$ cat src/rtl/clb_cfg_loader_if.sv
// Bitstream-in / configuration-write-out bundle for clb_cfg_loader.
// master drives the serial stream and observes the CLB write port; slave is the loader.
interface clb_cfg_loader_if #(
  parameter int unsigned AddrWidth = 5
);
  logic                 din;
  logic                 dvalid;
  logic                 prog;
  logic [AddrWidth-1:0] cfg_addr;
  logic [36:0]          cfg_data;
  logic                 cfg_we;
  logic                 busy;
  logic                 done;
  logic                 err;

  modport master (
    output din, dvalid, prog,
    input  cfg_addr, cfg_data, cfg_we, busy, done, err
  );

  modport slave (
    input  din, dvalid, prog,
    output cfg_addr, cfg_data, cfg_we, busy, done, err
  );
endinterface

$ cat src/rtl/clb_cfg_loader.sv
// Serial CLB configuration loader: sync hunt, 8-bit frame count, 37-bit frames, addressed writes.
// Optional macro CFG_PARITY_EN appends an odd-parity bit to each frame and fails on mismatch.
module clb_cfg_loader #(
  parameter int unsigned NumClb    = 25,
  parameter int unsigned AddrWidth = 5
) (
  input logic             clk_i,
  input logic             rst_i,
  clb_cfg_loader_if.slave cfg_if
);

  localparam logic [7:0] SyncWord = 8'hF2;

  typedef enum logic [2:0] {
    StHunt, StLen, StFrame, StWrite, StFin, StFail
  } state_e;

  state_e               state_q, state_d;
  logic [7:0]           sync_q, sync_d;
  logic [7:0]           len_q, len_d;
  logic [5:0]           cnt_q, cnt_d;
  logic [AddrWidth-1:0] idx_q, idx_d;
  logic [36:0]          data_q, data_d;
  logic                 par_q, par_d;

  always_comb begin
    state_d = state_q;
    sync_d  = sync_q;
    len_d   = len_q;
    cnt_d   = cnt_q;
    idx_d   = idx_q;
    data_d  = data_q;
    par_d   = par_q;

    // PROG wins over any same-cycle data bit, which is dropped.
    if (cfg_if.prog) begin
      state_d = StHunt;
      sync_d  = '0;
      idx_d   = '0;
      cnt_d   = '0;
      par_d   = 1'b0;
    end else begin
      unique case (state_q)
        StHunt: begin
          if (cfg_if.dvalid) begin
            sync_d = {sync_q[6:0], cfg_if.din};
            if (sync_d == SyncWord) begin
              state_d = StLen;
              cnt_d   = '0;
            end
          end
        end
        StLen: begin
          if (cfg_if.dvalid) begin
            len_d = {len_q[6:0], cfg_if.din};
            cnt_d = cnt_q + 6'd1;
            if (cnt_q == 6'd7) begin
              cnt_d = '0;
              par_d = 1'b0;
              if (len_d == 8'd0) begin
                state_d = StFin;
              end else if (len_d > 8'(NumClb)) begin
                state_d = StFail;
              end else begin
                idx_d   = '0;
                state_d = StFrame;
              end
            end
          end
        end
        StFrame: begin
          if (cfg_if.dvalid) begin
            cnt_d = cnt_q + 6'd1;
            par_d = par_q ^ cfg_if.din;
`ifdef CFG_PARITY_EN
            if (cnt_q == 6'd37) begin
              // Odd parity over 37 data bits plus the parity bit.
              state_d = (par_q ^ cfg_if.din) ? StWrite : StFail;
            end else begin
              data_d = {data_q[35:0], cfg_if.din};
            end
`else
            data_d = {data_q[35:0], cfg_if.din};
            if (cnt_q == 6'd36) begin
              state_d = StWrite;
            end
`endif
          end
        end
        StWrite: begin
          cnt_d = '0;
          par_d = 1'b0;
          if (8'(idx_q) == len_q - 8'd1) begin
            state_d = StFin;
          end else begin
            idx_d   = idx_q + AddrWidth'(1);
            state_d = StFrame;
          end
        end
        StFin, StFail: ;
        default: state_d = StHunt;
      endcase
    end
  end

  always_ff @(posedge clk_i or posedge rst_i) begin
    if (rst_i) begin
      state_q <= StHunt;
      sync_q  <= '0;
      len_q   <= '0;
      cnt_q   <= '0;
      idx_q   <= '0;
      data_q  <= '0;
      par_q   <= 1'b0;
    end else begin
      state_q <= state_d;
      sync_q  <= sync_d;
      len_q   <= len_d;
      cnt_q   <= cnt_d;
      idx_q   <= idx_d;
      data_q  <= data_d;
      par_q   <= par_d;
    end
  end

  assign cfg_if.cfg_addr = idx_q;
  assign cfg_if.cfg_data = data_q;
  assign cfg_if.cfg_we   = (state_q == StWrite);
  assign cfg_if.busy     = (state_q == StLen) || (state_q == StFrame) || (state_q == StWrite);
  assign cfg_if.done     = (state_q == StFin);
  assign cfg_if.err      = (state_q == StFail);

endmodule

$ cat src/flat_wrapper.sv
// flat-port wrapper written by rule: the top's interface ports become plain ports
module clb_cfg_loader_flat 
#(
  parameter int unsigned NumClb    = 25,
  parameter int unsigned AddrWidth = 5
)
  (clk_i, rst_i, cfg_if_din, cfg_if_dvalid, cfg_if_prog, cfg_if_cfg_addr, cfg_if_cfg_data, cfg_if_cfg_we, cfg_if_busy, cfg_if_done, cfg_if_err);
  clb_cfg_loader_if #(.AddrWidth(AddrWidth)) cfg_if_i ();
  input logic clk_i;
  input logic rst_i;
  input wire logic [$bits(cfg_if_i.din)-1:0] cfg_if_din;
  input wire logic [$bits(cfg_if_i.dvalid)-1:0] cfg_if_dvalid;
  input wire logic [$bits(cfg_if_i.prog)-1:0] cfg_if_prog;
  output wire logic [$bits(cfg_if_i.cfg_addr)-1:0] cfg_if_cfg_addr;
  output wire logic [$bits(cfg_if_i.cfg_data)-1:0] cfg_if_cfg_data;
  output wire logic [$bits(cfg_if_i.cfg_we)-1:0] cfg_if_cfg_we;
  output wire logic [$bits(cfg_if_i.busy)-1:0] cfg_if_busy;
  output wire logic [$bits(cfg_if_i.done)-1:0] cfg_if_done;
  output wire logic [$bits(cfg_if_i.err)-1:0] cfg_if_err;
  assign cfg_if_i.din = cfg_if_din;
  assign cfg_if_i.dvalid = cfg_if_dvalid;
  assign cfg_if_i.prog = cfg_if_prog;
  assign cfg_if_cfg_addr = cfg_if_i.cfg_addr;
  assign cfg_if_cfg_data = cfg_if_i.cfg_data;
  assign cfg_if_cfg_we = cfg_if_i.cfg_we;
  assign cfg_if_busy = cfg_if_i.busy;
  assign cfg_if_done = cfg_if_i.done;
  assign cfg_if_err = cfg_if_i.err;
  clb_cfg_loader #(.NumClb(NumClb), .AddrWidth(AddrWidth)) u_core (.clk_i(clk_i), .rst_i(rst_i), .cfg_if(cfg_if_i));
endmodule
$ cat config.mk
export PLATFORM = asap7
export DESIGN_NAME = clb_cfg_loader_flat
export DESIGN_NICKNAME = d
export VERILOG_FILES = /design/src/rtl/clb_cfg_loader_if.sv /design/src/rtl/clb_cfg_loader.sv /design/src/flat_wrapper.sv
export SDC_FILE = /design/constraint.sdc
export NUM_CORES = 1
export LEC_CHECK = 0
export BUFFER_PORTS_ARGS = -buffer_cell BUFx2_ASAP7_75t_R
export CORE_MARGIN = 1
export CORE_UTILIZATION = 35
export CORNER = WC
export CTS_CLUSTER_DIAMETER = 25
export DETAILED_ROUTE_END_ITERATION = 10
export GPL_TIMING_DRIVEN = 0
export PLACE_DENSITY_LB_ADDON = 0.2
export SYNTH_ARGS = -nofsm -noshare
export SYNTH_HDL_FRONTEND = slang
export SYNTH_SLANG_ARGS = --single-unit
$ cat constraint.sdc
# times in ps, capacitances in fF
create_clock -name clk_i -period 910 [get_ports clk_i]
set_input_delay 45.5 -clock clk_i [delete_from_list [all_inputs] [get_ports clk_i]]
set_output_delay 45.5 -clock clk_i [all_outputs]
set_load 0.5 [all_outputs]
==> metrics.md, run 1 <==
| Metric | Value |
|---|---|
| Worst vdd ir | 0.000824 V |
| Area Growth Syn to Fin | 21.7% |
| Crit path kind | flop to flop |
| Die height | 14.3 µm |
| Hold_sp | cfg_if_prog |
| RSZ-0062 raised after global routing | no |
| Largest net degree at the start of global routing | 23 |
| Sequential area share after synthesis | 0.471 |
| Area post-placement | 62.8 µm² |
| Crit path arrival time | 564 ps |
| Slowest CP cell | DFFASRHQNx1 |
| Multi-input logic area | 22.8 µm² |
| WP depth | 8 |
| Post-synthesis compound-gate area fraction | 0.277 |
| Yosys warns | 1 |
| GRT Residual Overflow | 0 |
| # rows | 45 |
| Post-CTS Setup Bufs | 0 |
| Reg2Reg Depth | 8 |
| Max Cap Viol | 0 |
| Worst Skew | 6.12 ps |
| CP top delay family | compound AO/OA/AOI/OAI gates |
| Synthesized-area fraction occupied by adder cells | 0 |
| Die outline width | 14.3 µm |
| I/O pin count | 51 |
| Clk root buf | BUFx4 |
| Main combinational cell family by area after synthesis | compound AO/OA/AOI/OAI gates |
| Fin util | 0.434 |
| Vias | 3753 |
| Clk Latency, worst-skew pair | 91 ps |
| Syn Area/Cell | 0.140 µm² |
| Crit path max fanout | 8 |
| R2R Path Start | u_core.len_q[2]$_DFFE_PP0P_ |
| Diode count | 0 |
| Wire per inst | 1.63 µm |
| # nets final | 514 |
| Filler instances | 794 |
| Detailed Place HPWL | 732 µm |
| Commonest non-fill, non-tap cell in the layout | BUFx2 |
| Cell count of the worst hold path | 3 |
| CP endpoint kind | flop |
| Slew Viols, Final | 0 |
| First-pass GRT wire length | 1630 µm |
| Cells along the critical path | AND4x2 -> OA21x2 -> OA222x2 -> AND3x1 -> BUFx6f -> AO22x1 -> AO32x1 -> BUFx3 |
| Final setup margin | 411 ps |
| Tcrit/Tclk final | 0.548 |
| Storage element area | 25.0 µm² |
| RD Place Congestion | 0.545 |
| Drt initial violations | 83 |
| Dpl cells | 585 |
| Die footprint | 205 µm² |
| Port buffer count | 48 |
| Clock Path Buffers | 2 |
| Router iterations before antenna repair | 3 |
| GR Util All Layers | 0.0606 |
| Final Hold Viols | 0 |
| Worst Setup SP | u_core.len_q[2]$_DFFE_PP0P_ |
| Static leakage | 679 nW |
| Critical Path Max Stage Delay | 125 ps |
| Cell area after synthesis | 53.1 µm² |
| CTS tree | built |
| Number of global-route vias before repair | 3434 |
| P per Cell Area | 3660 nW/µm² |
| Final hold slack | 14.3 ps |
| Slew Limit Headroom | 0.637 |
| Overall power | 237 µW |
| Post-Synthesis Cells | 379 |
| Status | finished, final reports clean |
| Routed Antenna Nets | 0 |
| Final cell count without fillers | 603 |
| Worst-path clk slew | 32 ps |
| Bufs and invs on worst path | 2 |
| Layout cell share with drive strength beyond 1 | 0.376 |
| Starting density of the core | 0.357 |
| Clk sinks | 66 |
| Worst setup SP type | flop |
| Simple-gate portion of the synthesized area | 0.128 |
| Setup tns final | 0 ps |
| Pre-CTS WS | 415 ps |
| Final setup fails | 0 |
| Minimum clock period | 499 ps |
| Core Region | 149 µm² |
| Synth unique cells | 35 |
| # H-tree levels | 3 |
| Tightest Pin Transition | 116 ps |
| Worst path required time | 975 ps |
| M3 WL | 470 µm |
| Remaining DRCs | 0 |
| CTS Buf Count | 9 |
| Hold crit path type | input pin to flop |
| WL final | 980 µm |
| Drt via density | 6.22 |
| M2 wire length | 408 µm |
| F_max | 2.00 GHz |
| Most frequent cells in the layout | 79 x BUFx2, 66 x DFFASRHQNx1, 66 x TIEHIx1 |
| WL M4 | 71 µm |
| Flops & latches, synth | 66 |
| Design area | 64.7 µm² |
| Post-synthesis xor/xnor area fraction | 0.0241 |
==> Yosys cell counts <==
cell          n  share of area
NAND2x1      22          0.036
AO211x2       2         0.0088
AOI211x1      3         0.0099
OA21x2       50          0.096
OR3x1         4         0.0066
AO32x1        4         0.0088
XNOR2x2       6          0.018
AND2x2       13          0.021
OAI21x1       3         0.0066
OA33x2        1         0.0027
BUFx3         3         0.0049
NOR2x1       10          0.016
OR2x2         2         0.0033
AND4x2        1         0.0022
BUFx2        28          0.038
OR4x1         4         0.0077
NOR3x1        1         0.0030
AO21x1       48          0.079
OA222x2       1         0.0033
AOI221x1      1         0.0038
TIEHIx1       1        0.00082
BUFx6f        2         0.0055
AO22x1        4         0.0099
XOR2x2        2         0.0060
BUFx5         1         0.0022
OAI22x1       1         0.0027
INVx1        59          0.049
OA211x2       9          0.020
DFFASRHQNx1  66           0.47
OA31x2        2         0.0082
OR5x1         2         0.0044
NAND3x1       1         0.0030
AND4x1        1         0.0019
AOI21x1       8          0.018
AND3x1       13          0.021
==> cells by family (layout without fill, tap and decap cells) <==
group / Yosys count / in the layout
AOI/OAI and AO/OA: 137 / 137
other: 1 / 66
buffers and inverters: 93 / 162
and+or+nand+nor: 74 / 74
xor gates and xnor gates: 8 / 8
DFF: 66 / 66
==> worst paths after layout <==
kind	slack (ps)	endpoint
max	411	u_core.cfg_if.cfg_addr[3]$_DFFE_PP0P_
min	14	u_core.cfg_if.cfg_addr[0]$_DFFE_PP0P_
max reg2reg	411	u_core.cfg_if.cfg_addr[3]$_DFFE_PP0P_
min reg2reg	102	u_core.cfg_if.cfg_data[17]$_DFFE_PP0P_
max in group asynchronous	711	u_core.sync_q[6]$_DFFE_PP0P_
min in group asynchronous	18	u_core.cfg_if.cfg_data[17]$_DFFE_PP0P_
==> flip-flops by register name, indices dropped and copies added (netlist names) <==
register,flops
u_core.cfg_if.cfg_data,37
u_core.len_q,8
u_core.sync_q,7
u_core.cnt_q,6
u_core.cfg_if.cfg_addr,5
u_core.state_q,3
==> layer usage <==
metal  global-route usage  share of wire
M7                      0              0
M6                      0              0
M5                 0.0235          0.030
M4                 0.0189          0.072
M3                  0.113           0.48
M2                  0.142           0.42
==> report_power, final <==
| group | internal, mW | leakage, nW | switching (mW) | total [mW] |
|---|---|---|---|---|
| combinational | 0.0531 | 513 | 0.0501 | 0.104 |
| sequential | 0.0776 | 139 | 0.00916 | 0.0869 |
| clock | 0.0219 | 27.0 | 0.0243 | 0.0462 |
==> tightest hold or removal path: stages <==
cell and delay, ps:
BUFx2 34, OR5x1 38, OAI21x1 12
==> layout make-up <==
type	instances	area share
Buffer	34	0.0419
Clock buffer	11	0.0201
Clock inverter	4	0.00474
Inverter	59	0.0404
Multi-Input combinational cell	219	0.352
Sequential cell	66	0.387
Tap cell	90	0.0406
Tie cell	66	0.0446
Timing Repair Buffer	54	0.0683
==> repair_timing <==
| item | CTS | global route |
|---|---|---|
| hold buffers | 3 | 0 |
| hold endpoints to repair | 15 | 0 |
| resized for setup | 0 | 0 |
Power figures use the tool's default switching activity.
==> run 2, diff against run 1 <==
clock period = 423 ps   (was 910 ps; I/O delays follow)
==> metrics.md, run 2 (same netlist as run 1, synthesis figures left out) <==
| Metric | Value |
|---|---|
| I/O pin count | 51 |
| Die outline width | 14.3 µm |
| Top Layer Used | M5 |
| Slew Viols, Final | 0 |
| Dpl cells | 584 |
| Most frequent cells in the layout | 100 x BUFx2, 66 x DFFASRHQNx1, 66 x TIEHIx1 |
| Clock Path Buffers | 2 |
| Drt via density | 6.16 |
| Final setup margin | -42.8 ps |
| Final cell count without fillers | 633 |
| Crit path max fanout | 8 |
| Crit path arrival time | 526 ps |
| M2 wire length | 432 µm |
| Clk Latency, worst-skew pair | 93 ps |
| Layout cell share with drive strength beyond 1 | 0.418 |
| Cells along the critical path | BUFx6f -> AND4x2 -> OA21x2 -> OA222x2 -> AND3x1 -> BUFx6f -> BUFx6f -> AOI221x1 -> AOI21x1 |
| Area Growth Syn to Fin | 26.9% |
| Worst setup SP type | flop |
| Hold crit path type | input pin to flop |
| Static leakage | 735 nW |
| Clk sinks | 66 |
| Max Cap Viol | 0 |
| Worst Skew | 6.83 ps |
| CTS Buf Count | 9 |
| RD Place Congestion | 0.544 |
| Detailed Place HPWL | 739 µm |
| CP top delay family | compound AO/OA/AOI/OAI gates |
| Pre-CTS WS | -67.4 ps |
| GR Util All Layers | 0.0641 |
| Worst vdd ir | 0.00196 V |
| Critical Path Max Stage Delay | 91 ps |
| Violated checks | setup timing |
| Largest register FFs | 37 |
| WL final | 1030 µm |
| Slew Limit Headroom | 0.620 |
| Crit path kind | flop to flop |
| CP most frequent cell | BUFx6f |
| Remaining DRCs | 0 |
| Minimum clock period | 466 ps |
| CTS tree | built |
| Area post-placement | 62.9 µm² |
| Final Hold Viols | 0 |
| Wire per inst | 1.63 µm |
| Final setup fails | 9 |
| Storage element area | 25.0 µm² |
| # nets final | 543 |
| Multi-input logic area | 22.9 µm² |
| GRT Residual Overflow | 0 |
| # rows | 45 |
| Router iterations before antenna repair | 3 |
| First-pass GRT wire length | 1710 µm |
| Diode count | 0 |
| Port buffer count | 48 |
| # H-tree levels | 3 |
| RSZ-0062 raised after global routing | yes |
| M3 WL | 501 µm |
| P per Cell Area | 8090 nW/µm² |
| Slowest CP cell | DFFASRHQNx1 |
| Tcrit/Tclk final | 1.10 |
| Starting density of the core | 0.357 |
| Drt initial violations | 97 |
| Routed Antenna Nets | 0 |
| Clk root buf | BUFx4 |
| Die footprint | 205 µm² |
| WL M4 | 64 µm |
| Worst-path clk slew | 36 ps |
| Filler instances | 834 |
| Status | finished, violations left |
| Largest net degree at the start of global routing | 31 |
| Fin util | 0.453 |
| F_max | 2.15 GHz |
| Number of global-route vias before repair | 3708 |
| Setup tns final | -225 ps |
| Commonest non-fill, non-tap cell in the layout | BUFx2 |
| Die height | 14.3 µm |
| Worst path required time | 483 ps |
| Tightest Pin Transition | 122 ps |
| Vias | 3902 |
| CP endpoint kind | flop |
| Design area | 67.5 µm² |
| Bufs and invs on worst path | 3 |
| Core Region | 149 µm² |
[run 2: routing by layer]
| layer | GRT usage | vias up |
|---|---|---|
| M4 | 0.0185 | 38 |
| M6 | 0 | 0 |
| M3 | 0.124 | 170 |
| M7 | 0 | - |
| M1 | - | 1509 |
| M2 | 0.146 | 2185 |
| M5 | 0.0253 | 0 |
[run 2: worst reg2reg max path: cells and delay by family, from the launching register on]
kind	cells	stage delay [ps]
AOI/OAI and AO/OA	4	142
buffers and inverters	3	89
DFF	1	91
and+or+nand+nor	2	111
[run 2: path summary, 6_finish.rpt]
check,from,endpoint,slack [ps],cells past startpoint
min in group asynchronous,rst_i,u_core.cfg_if.cfg_data[23]$_DFFE_PP0P_,22,5
worst min register to register,u_core.len_q[7]$_DFFE_PP0P_,u_core.len_q[7]$_DFFE_PP0P_,102,2
worst min-delay path,cfg_if_prog,u_core.cfg_if.cfg_addr[0]$_DFFE_PP0P_,10,4
worst max register to register,u_core.len_q[1]$_DFFE_PP0P_,u_core.state_q[2]$_DFFE_PP0P_,-43,9
worst max-delay path,u_core.len_q[1]$_DFFE_PP0P_,u_core.state_q[2]$_DFFE_PP0P_,-43,9
max in group asynchronous,rst_i,u_core.cfg_if.cfg_data[30]$_DFFE_PP0P_,358,5
[run 2: power by group]
| group | leakage, nW | total (mW) | internal, mW | switching (mW) |
|---|---|---|---|---|
| logic | 565 | 0.255 | 0.136 | 0.119 |
| registers | 139 | 0.183 | 0.167 | 0.0165 |
| clock network | 31.0 | 0.107 | 0.0517 | 0.0557 |
[run 2: metrics by stage]
step                power, mW  hold WS (ps)
global route            0.571          6.72
floorplan               0.367          36.0
detailed placement      0.418          43.4
finish                  0.546          10.1
global placement        0.414          70.7
CTS                     0.544          5.08
[run 2: final cells by class]
cell class,count,area share
multi-input cells,219,0.340
inverters,59,0.0387
flip-flops and latches,66,0.371
clock buffers,12,0.0207
repair buffers,86,0.103
well taps,90,0.0389
tie cells,66,0.0428
plain buffers,31,0.0391
clock inverters,4,0.00584
[run 2: repair_timing]
| action | in CTS | in global routing |
|---|---|---|
| hold buffers | 7 | 0 |
| setup endpoints to repair | 43 | 13 |
| pin swaps | 7 | 13 |
| resized for setup | 8 | 6 |
| endpoints found under the hold margin | 74 | 0 |
| setup buffers | 22 | 7 |
